==> config.mk <==
export PLATFORM = asap7
export DESIGN_NAME = shift_arbiter
export DESIGN_NICKNAME = d
export VERILOG_FILES = /design/src/rtl/shift_arbiter.sv
export SDC_FILE = /design/constraint.sdc
export NUM_CORES = 1
export LEC_CHECK = 0
export BUFFER_PORTS_ARGS = -buffer_cell BUFx2_ASAP7_75t_R
export CORE_MARGIN = 1.5
export CORE_UTILIZATION = 50
export CORNER = WC
export CTS_CLUSTER_DIAMETER = 5
export CTS_CLUSTER_SIZE = 24
export DETAILED_ROUTE_END_ITERATION = 6
export GPL_ROUTABILITY_DRIVEN = 0
export PLACE_DENSITY = 0.84
export SETUP_SLACK_MARGIN = 50.0
export SLEW_MARGIN = 15
export SYNTH_ARGS = -nofsm -noshare
export SYNTH_HDL_FRONTEND = slang
export SYNTH_SLANG_ARGS = --single-unit
==> constraint.sdc <==
# times in ps, capacitances in fF
create_clock -name clk -period 1640 [get_ports clk]
set_input_delay 164 -clock clk [delete_from_list [all_inputs] [get_ports clk]]
set_output_delay 164 -clock clk [all_outputs]
set_load 2 [all_outputs]
==> src/rtl/shift_arbiter.sv <==
// shift_arbiter: round-robin arbiter that shares one 16-bit barrel shifter
// (SLL / SRA / ROR, 4-bit amount) between two requesters. Operands are latched
// on grant, shifted in EXEC, and the result is held in RESP until consumed.
module shift_arbiter (
   input  logic        clk,
   input  logic        rst,
   input  logic        req0_valid,
   output logic        req0_ready,
   input  logic [15:0] req0_rs,
   input  logic [3:0]  req0_amt,
   input  logic [1:0]  req0_mode,
   input  logic        req1_valid,
   output logic        req1_ready,
   input  logic [15:0] req1_rs,
   input  logic [3:0]  req1_amt,
   input  logic [1:0]  req1_mode,
   output logic        rsp_valid,
   input  logic        rsp_ready,
   output logic        rsp_id,
   output logic [15:0] rsp_data,
   output logic        busy
);

   typedef enum logic [1:0] {
      S_IDLE = 2'd0,
      S_EXEC = 2'd1,
      S_RESP = 2'd2
   } state_t;

   state_t      r_state;
   logic        r_prio;
   logic [15:0] r_rs;
   logic [3:0]  r_amt;
   logic [1:0]  r_mode;
   logic        r_id;
   logic        r_rsp_valid;
   logic        r_rsp_id;
   logic [15:0] r_rsp_data;
   logic        r_busy;

   logic        w_accept_en;
   logic        w_grant0;
   logic        w_grant1;
   logic        w_any_grant;
   logic [15:0] w_shift_res;

   // Barrel shifter. Mode 11 behaves as SRA; ROR uses a doubled operand so
   // that amount 0 naturally returns the operand unchanged.
   function automatic logic [15:0] f_shift(input logic [15:0] rs,
                                           input logic [3:0]  amt,
                                           input logic [1:0]  mode);
      logic [31:0]        dbl;
      logic signed [15:0] srs;
      logic [15:0]        res;
      dbl = {rs, rs} >> amt;
      srs = rs;
      case (mode)
         2'b00:   res = rs << amt;
         2'b10:   res = dbl[15:0];
         default: res = srs >>> amt;
      endcase
      return res;
   endfunction

   // Requests may only be accepted in IDLE or while the held result is being
   // consumed; readys are forced low while reset is asserted.
   assign w_accept_en = !rst && ((r_state == S_IDLE) ||
                                 ((r_state == S_RESP) && rsp_ready));

   // Round robin: a lone requester always wins, a tie goes to port r_prio.
   assign w_grant0    = w_accept_en && req0_valid && (!req1_valid || !r_prio);
   assign w_grant1    = w_accept_en && req1_valid && (!req0_valid ||  r_prio);
   assign w_any_grant = w_grant0 || w_grant1;

   assign w_shift_res = f_shift(r_rs, r_amt, r_mode);

   assign req0_ready = w_grant0;
   assign req1_ready = w_grant1;
   assign rsp_valid  = r_rsp_valid;
   assign rsp_id     = r_rsp_id;
   assign rsp_data   = r_rsp_data;
   assign busy       = r_busy;

   // Control FSM with registered outputs; a grant latches the winner's operands.
   always_ff @(posedge clk or posedge rst) begin
      if (rst) begin
         r_state     <= S_IDLE;
         r_prio      <= 1'b0;
         r_rs        <= 16'h0000;
         r_amt       <= 4'h0;
         r_mode      <= 2'b00;
         r_id        <= 1'b0;
         r_rsp_valid <= 1'b0;
         r_rsp_id    <= 1'b0;
         r_rsp_data  <= 16'h0000;
         r_busy      <= 1'b0;
      end else begin
         if (w_any_grant) begin
            r_rs   <= w_grant1 ? req1_rs   : req0_rs;
            r_amt  <= w_grant1 ? req1_amt  : req0_amt;
            r_mode <= w_grant1 ? req1_mode : req0_mode;
            r_id   <= w_grant1;
            r_prio <= w_grant0;
         end
         case (r_state)
            S_IDLE: begin
               if (w_any_grant) begin
                  r_state <= S_EXEC;
                  r_busy  <= 1'b1;
               end
            end
            S_EXEC: begin
               r_rsp_data  <= w_shift_res;
               r_rsp_id    <= r_id;
               r_rsp_valid <= 1'b1;
               r_state     <= S_RESP;
            end
            S_RESP: begin
               if (rsp_ready) begin
                  r_rsp_valid <= 1'b0;
                  if (w_any_grant) begin
                     r_state <= S_EXEC;
                  end else begin
                     r_state <= S_IDLE;
                     r_busy  <= 1'b0;
                  end
               end
            end
            default: begin
               r_state     <= S_IDLE;
               r_busy      <= 1'b0;
               r_rsp_valid <= 1'b0;
            end
         endcase
      end
   end

endmodule

==> impl_results.md, run 1 <==
- Status: complete, no violations
- Synth Register Bits: 45
- Crit share post-route: 46.9%
- VDD IR max: 0.00139 V
- Via density: 7.60
- DR WL/cell: 2.06 um
- Yosys cell types: 33
- Worst-Margin Slew: 256 ps
- Via count of the first global-routing pass: 4646
- Root Driver: BUFx4
- Asr flop ratio synth: 100%
- Area Overhead vs Synth: 11.0%
- CP endpoint kind: register
- Core ar.: 124 sq um
- Fmax: 1.30 GHz
- Register clock-pin slew on the reported worst setup and hold paths: 39 ps
- CP Data Required Time: 1690 ps
- Worst Path Arrival: 819 ps
- Critical path peak fanout: 44
- WS Path Type: register to register
- First-pass GRT wire length: 2260 um
- Setup Fix Bufs, Post-CTS: 0
- CTS Hold Bufs: 0
- M2 wire length: 477 um
- Final min period: 769 ps
- Cells after Synth: 523
- # fillers: 686
- Starting Density: 51.0%
- Die W: 14.2 um
- Post-route insts no fill: 687
- Num ports: 70
- Die height: 14.2 um
- Power Density: 2390 nW/um^2
- Util after Layout: 56.6%
- Commonest non-fill, non-tap cell in the layout: BUFx2
- Post-route DRC: 0
- Sequential cell area fraction in the yosys report: 27.1%
- Post_cts resized: 0
- # rows: 41
- Clock sink total: 45
- Nets: 653
- Max H-tree Level: 2
- Most frequent cells in the layout: BUFx2, INVx1, OA211x2
- Buffers added on ports: 69
- Overflow after GRT: 0
- Cts bufs inserted: 5
- Post-route ant nets: 0
- HP Class: register to register
- Yosys Warn Count: 1
- Setup violators final: 0
- Min Hold Slack: 82.4 ps
- Dpl ws: 887 ps
- Total global-route track usage: 8.51%
- Final WL: 1420 um
- Final number of hold-violating endpoints: 0
- Worst-Skew Late Latency: 85 ps
- Sum Neg Setup Slack: 0 ps
- M3 routed WL: 693 um
- Hpwl dp: 1140 um
- Maximum number of pins on one net before global-route repair: 45
- Rel. slew slack: 19.9%
- DR pass1 iterations: 4
- DR iter-0 viols: 142
- MaxCap Viol Count: 0
- CTS max path bufs: 2
- Unrepaired setup endpoints after global routing: no
- Leakage power: 645 nW
- Final worst slack: 871 ps
- Cell Area, Synth: 63.1 sq um
- Share of cells above drive strength 1: 34.9%
- TritonCTS clock tree: done
- Slew Viols, Final: 0
- Area of the die: 202 sq um
- Antenna cells: 0
- Via count: 5219
- Ys flop type: DFFASRHQNx1
- Worst Clk Skew: 6.70 ps
- M4 WL: 182 um
- Mapped Avg Cell Area: 0.121 sq um
- Placed cell count: 679
- CP startpoint kind: register
cell type report:
class	instances	area, sq um	share of cell area (%)
repair buffers	77	5.61	8.02
well taps	82	2.39	3.42
flip-flops and latches	45	17.1	24.4
clock buffers	6	0.583	0.833
multi-input cells	365	39.4	56.2
inverters	65	2.87	4.10
tie cells	45	1.97	2.81
clock inverters	2	0.175	0.250
metal layers:
layer	global-route usage, %	up-vias	part of all wire [%]
M5	2.65	2	4.2
M7	0.174	-	0.14
M3	17.3	439	49
M2	19.2	2718	34
M1	-	1997	-
M6	0	2	0
M4	2.25	61	13
cell usage after synthesis, types with 2 or more instances:
library cell	number	share of area [%]
AO211x2	2	0.74
AO22x1	23	4.8
BUFx2	41	4.7
OA31x2	2	0.69
OR4x1	9	1.5
OAI22x1	4	0.92
AOI22x1	6	1.4
OR3x1	18	2.5
AO32x1	4	0.74
DFFASRHQNx1	45	27
AND4x1	4	0.65
BUFx3	2	0.28
AOI21x1	32	5.9
BUFx6f	4	0.92
AND3x1	10	1.4
OA211x2	58	11
OAI21x1	14	2.6
AO21x1	50	6.9
AND2x2	21	2.9
AOI221x1	3	0.97
OA21x2	24	3.9
AO221x1	6	1.4
NOR2x1	10	1.4
NAND2x1	40	5.5
OR2x2	14	1.9
AOI211x1	6	1.7
OA22x2	2	0.46
INVx1	64	4.4
registers in the layout, indices dropped and copies added (netlist names):
register	count
r_id	1
busy	1
r_state	2
r_prio	1
r_mode	2
rsp_valid	1
rsp_id	1
r_rs	16
rsp_data	16
r_amt	4
critical path: stages (launching register included):
cell	delay (ps)
DFFASRHQNx1	165
BUFx2	160
INVx2	137
AO21x1	73
AO22x1	50
OR4x1	59
OA211x2	58
AOI21x1	21
final timing paths:
check	from	endpoint	slack, ps	cells after the start
min	rsp_data[9]	rsp_data[9]	82	1
min reg2reg	rsp_data[9]	rsp_data[9]	82	1
max in group asynchronous	rst	r_rs[7]	1373	3
max reg2reg	r_amt[1]	rsp_data[0]	871	7
min in group asynchronous	rst	r_id	103	2
max	r_amt[1]	rsp_data[0]	871	7
cells by family after synthesis:
family / count (synthesis) / synth area share (%)
flops: 45 / 27.1
compound gates: 237 / 44.2
simple gates: 128 / 18.2
other cells: 1 / 0.0694
buf+inv: 112 / 10.5
power by group:
group,switching (mW),total [mW],leakage (nW),internal (mW)
Clock,0.00848,0.0138,12.0,0.00531
Sequential,0.0105,0.0483,116,0.0377
Combinational,0.0551,0.105,517,0.0494
Total,0.0741,0.167,645,0.0924
per-stage QoR:
step | power (mW) | instance area (sq um)
final | 0.167 | 70.0
after CTS | 0.166 | 70.0
after global placement | 0.151 | 69.3
after floorplan | 0.138 | 65.0
after detailed placement | 0.153 | 69.3
after global routing | 0.173 | 70.0
Note: power is estimated with default switching activity, not from simulation.
==> inputs of run 2 (changes only) <==
--- a/config.mk
+++ b/config.mk
@@ -13,7 +13,7 @@
 export CTS_CLUSTER_SIZE = 24
 export DETAILED_ROUTE_END_ITERATION = 6
 export GPL_ROUTABILITY_DRIVEN = 0
-export PLACE_DENSITY = 0.84
+export PLACE_DENSITY = 0.86
 export SETUP_SLACK_MARGIN = 50.0
 export SLEW_MARGIN = 15
 export SYNTH_ARGS = -nofsm -noshare
==> constraint.sdc (replaced) <==
# times in ps, capacitances in fF
create_clock -name clk -period 705 [get_ports clk]
set_input_delay 70.5 -clock clk [delete_from_list [all_inputs] [get_ports clk]]
set_output_delay 70.5 -clock clk [all_outputs]
set_load 2 [all_outputs]
==> run 2 against run 1 <==
  * Clock power increased to 2.7 times the previous value
  * Global-route usage increased by 0.12 points
  * Flip-flop and latch count unchanged
  * Sequential share of layout area decreased by 0.14 points
  * Power increased by 140%
  * Worst setup slack got worse by 770 ps
  * Sequential power increased by 130%
  * Combinational power increased by 130%
  * Non-clock buffer count increased by 3
  * Clock-buffer cell count unchanged
  * Largest cell class unchanged
  * Largest power group unchanged
==> impl_results.md, run 2 (synthesis results as in run 1) <==
- Most frequent cells in the layout: BUFx2, INVx1, OA211x2
- Final min period: 605 ps
- Commonest non-fill, non-tap cell in the layout: BUFx2
- CP max-delay cell: DFFASRHQNx1
- R2R Path Start: r_amt[0]
- CP endpoint kind: primary output
- Num ports: 70
- Share of cells above drive strength 1: 35.2%
- Clock sink total: 45
- Hpwl dp: 1150 um
- Via count: 5400
- Worst-Margin Slew: 258 ps
- Core ar.: 124 sq um
- Post_cts resized: 0
- Cts bufs inserted: 5
- First-pass GRT wire length: 2280 um
- Overflow after GRT: 0
- Fmax: 1.65 GHz
- CTS Hold Bufs: 0
- Buffers added on ports: 69
- DR iter-0 viols: 141
- Leakage power: 654 nW
- DR pass1 iterations: 5
- Crit share post-route: 85.8%
- Buffers plus inverters on the worst setup path: 2
- Nets: 656
- Antenna cells: 0
- Register clock-pin slew on the reported worst setup and hold paths: 41 ps
- Worst-Skew Late Latency: 86 ps
- CP Data Required Time: 635 ps
- Delay-heaviest family, CP: buffers and inverters
- Root Driver: BUFx4
- CP startpoint: r_state[1]
- Finished Cell Area: 70.4 sq um
- Critical path peak fanout: 45
- Area of the die: 202 sq um
- Via count of the first global-routing pass: 4763
- Slew Viols, Final: 0
- Via density: 7.83
- Post-route ant nets: 0
- Starting Density: 51.0%
- Rel. slew slack: 19.5%
- Die W: 14.2 um
- Max H-tree Level: 2
- Post-Place Cell Area: 69.5 sq um
- Power Density: 5600 nW/um^2
- Die height: 14.2 um
- VDD IR max: 0.00315 V
- Worst Clk Skew: 5.89 ps
- Unrepaired setup endpoints after global routing: no
- Levels on crit path: 5
- TritonCTS clock tree: done
- FF-to-FF End: rsp_data[7]
- Reg2reg path depth: 7
- Area Overhead vs Synth: 11.7%
- HP Class: input pin to asynchronous set/reset pin
- Final number of hold-violating endpoints: 0
- WS Path Type: register to primary output
- # fillers: 648
- Setup violators final: 0
- Post-route DRC: 0
- MaxCap Viol Count: 0
- Sum Neg Setup Slack: 0 ps
- CTS max path bufs: 2
- Total global-route track usage: 8.64%
- DR WL/cell: 2.09 um
- Worst path max stage delay: 137 ps
- # rows: 41
- Crit path cell chain: NOR2x1 > OR4x1 > AOI21x1 > BUFx3 > BUFx2
- Reg2Reg Setup Slack: 114 ps
- Final WL: 1440 um
- Critical path destination: req1_ready
- Setup Fix Bufs, Post-CTS: 0
- Status: complete, no violations
- Worst Path Arrival: 534 ps
- Maximum number of pins on one net before global-route repair: 46
- CP startpoint kind: register
run 2: layout make-up:
class / count / area (sq um) / area share (%)
sequential: 45 / 17.1 / 24.2
tie: 45 / 1.97 / 2.80
clock inverter: 2 / 0.204 / 0.290
clock buffer: 6 / 0.714 / 1.01
tap: 82 / 2.39 / 3.40
multi-input combinational: 365 / 39.4 / 55.9
timing repair buffer: 80 / 5.86 / 8.32
inverter: 65 / 2.87 / 4.08
run 2: where the power goes:
part           total [mW]  switching, mW  internal, mW
combinational       0.245          0.129         0.115
sequential          0.113         0.0249        0.0877
clock              0.0367         0.0205        0.0162
run 2: worst min-delay path by stage:
stage,start,end,slack (ps),cells after the start
floorplan,rsp_data[9],rsp_data[9],79,1
global placement,rsp_data[9],rsp_data[9],82,1
detailed placement,rsp_data[9],rsp_data[9],84,1
CTS,rst,rsp_valid,16,2
global route,rst,busy,14,2
finish,rst,r_state[0],13,2
run 2: per-layer routing:
layer	vias to the layer above	wire length (um)	share of wire, %	global-route usage [%]
M5	0	45	3.1	2.05
M4	46	208	14	3.59
M6	0	0	0	0
M2	2857	485	34	18.9
M3	494	704	49	17.5
M1	2003	-	-	-
M7	-	0	0	0
run 2: stage by stage:
step                      hold WS (ps)  worst slack, ps  cells  utilization [%]  power, mW
after floorplan                   79.2              104    567                -      0.320
after global placement            82.4              145    682             56.2      0.351
after detailed placement          83.6              134    682             56.2      0.355
after CTS                         15.7              101    690             56.9      0.391
after global routing              13.6             78.9    690             56.9      0.408
final                             12.8              100    690             56.9      0.394
==> inputs of run 3 (changes only) <==
--- a/config.mk
+++ b/config.mk
@@ -5,7 +5,7 @@
 export SDC_FILE = /design/constraint.sdc
 export NUM_CORES = 1
 export LEC_CHECK = 0
-export BUFFER_PORTS_ARGS = -buffer_cell BUFx2_ASAP7_75t_R
+export BUFFER_PORTS_ARGS = -buffer_cell BUFx4_ASAP7_75t_R
 export CORE_MARGIN = 1.5
 export CORE_UTILIZATION = 50
 export CORNER = WC
==> run 3 against run 2 <==
  * Clock skew is 0.21 ps higher
  * Final area up 2.8%
  * Register-to-register slack worse by 18 ps
  * Maximum frequency shrank 1.1%
  * Flip-flop and latch count unchanged
  * Clock power decreased by 12%
  * Power increased by 1.4%
  * Non-clock buffer count increased by 1
  * Sequential power barely moved
  * Critical path depth is the same
  * Via count shrank 1.5%
==> impl_results.md, run 3 (synthesis results as in run 1) <==
- CP startpoint: r_state[1]
- Post-route DRC: 0
- Setup violators final: 0
- Reg2reg path depth: 6
- Power Density: 5520 nW/um^2
- CP startpoint kind: register
- Cts bufs inserted: 5
- Buffers plus inverters on the worst setup path: 2
- Critical path peak fanout: 45
- Clock sink total: 45
- Die height: 14.2 um
- Nets: 657
- DR iter-0 viols: 239
- Final WL: 1440 um
- HP Class: input pin to asynchronous set/reset pin
- Area Overhead vs Synth: 14.8%
- Num ports: 70
- Core ar.: 124 sq um
- Via count of the first global-routing pass: 4790
- Status: complete, no violations
- Levels on crit path: 5
- Crit share post-route: 86.8%
- # rows: 41
- Worst path max stage delay: 134 ps
- Max H-tree Level: 2
- Leakage power: 703 nW
- Final number of hold-violating endpoints: 0
- Antenna cells: 0
- Post-Place Cell Area: 71.4 sq um
- Die W: 14.2 um
- Util after Layout: 58.5%
- M3 Usage GRT: 17.5%
- Sum Neg Setup Slack: 0 ps
- Hpwl dp: 1150 um
- Slew Viols, Final: 0
- Worst Clk Skew: 6.10 ps
- VDD IR max: 0.00306 V
- Root Driver: BUFx4
- R2R Path Start: r_amt[2]
- Final Power: 0.400 mW
- Worst Path Arrival: 541 ps
- Unrepaired setup endpoints after global routing: no
- Critical path destination: req1_ready
- DR pass1 iterations: 6
- Worst-Margin Slew: 245 ps
- Via density: 7.69
- Overflow after GRT: 0
- Most frequent cells in the layout: BUFx4, INVx1, OA211x2
- CTS max path bufs: 2
- Buffers added on ports: 69
- Register clock-pin slew on the reported worst setup and hold paths: 41 ps
- Starting Density: 51.0%
- CP Data Required Time: 635 ps
- Post_cts resized: 0
- Post-route ant nets: 0
- Worst-Skew Late Latency: 85 ps
- M4 Usage GRT: 3.09%
- FF-to-FF End: rsp_data[0]
- First-pass GRT wire length: 2290 um
- Rel. slew slack: 23.5%
- Via count: 5317
- MaxCap Viol Count: 0
- GR peak layer: M2
- Reg2Reg Setup Slack: 95 ps
- WS Path Type: register to primary output
- M2 usage: 19.2%
- Delay-heaviest family, CP: buffers and inverters
- Final min period: 612 ps
- Fmax: 1.63 GHz
- CP max-delay cell: DFFASRHQNx1
- Crit path cell chain: NOR2x1 > OR4x1 > AOI21x1 > BUFx3 > BUFx4
- Total global-route track usage: 8.63%
- CP endpoint kind: primary output
- Area of the die: 202 sq um
- TritonCTS clock tree: done
- Finished Cell Area: 72.4 sq um
- CTS Hold Bufs: 0
- DR WL/cell: 2.09 um
- Maximum number of pins on one net before global-route repair: 46
- Share of cells above drive strength 1: 35.3%
- Commonest non-fill, non-tap cell in the layout: BUFx4
- Setup Fix Bufs, Post-CTS: 0
-- run 3: report_power, final --
| part | leakage (nW) | switching (mW) | total [mW] | internal (mW) |
|---|---|---|---|---|
| combinational | 574 | 0.131 | 0.257 | 0.125 |
| clock | 12.0 | 0.0198 | 0.0322 | 0.0124 |
| sequential | 116 | 0.0232 | 0.111 | 0.0877 |
-- run 3: stage by stage --
step / hold slack [ps] / setup slack [ps] / cells
global route: 18.7 / 68.5 / 691
floorplan: 79.2 / 104 / 567
global placement: 82.5 / 127 / 681
CTS: 21.7 / 87.6 / 689
finish: 22.5 / 93.4 / 691
detailed placement: 83.5 / 109 / 681
-- run 3: final cells by class --
| class | instances | area, sq um |
|---|---|---|
| clock inverters | 2 | 0.175 |
| clock buffers | 6 | 0.583 |
| tie cells | 45 | 1.97 |
| multi-input cells | 365 | 39.4 |
| fillers | 656 | 51.3 |
| well taps | 82 | 2.39 |
| flip-flops and latches | 45 | 17.1 |
| repair buffers | 81 | 8.02 |
| inverters | 65 | 2.87 |
-- run 3: worst min path at each step --
| stage | from | endpoint | slack, ps | cells past startpoint |
|---|---|---|---|---|
| 2_1_floorplan | rsp_data[9] | rsp_data[9] | 79 | 1 |
| 3_3_place_gp | rsp_data[9] | rsp_data[9] | 83 | 1 |
| 3_5_place_dp | rsp_data[1] | rsp_data[1] | 83 | 1 |
| 4_1_cts | rsp_ready | r_state[1] | 22 | 3 |
| 5_1_grt | rsp_ready | r_state[1] | 19 | 3 |
| 6_report | rst | r_id | 22 | 2 |
-- run 3: worst reg2reg max path, delay by kind of cell, from the launching register on --
family | cells | stage delay, ps
buffers and inverters | 1 | 121
AND/OR/NAND/NOR | 2 | 149
AO/OA/AOI/OAI | 3 | 138
flip-flops | 1 | 171
-- run 3: per-layer routing --
metal	vias up	wire [um]
M7	-	0
M5	2	54
M3	439	695
M1	2005	-
M2	2808	503
M6	0	0
M4	63	187
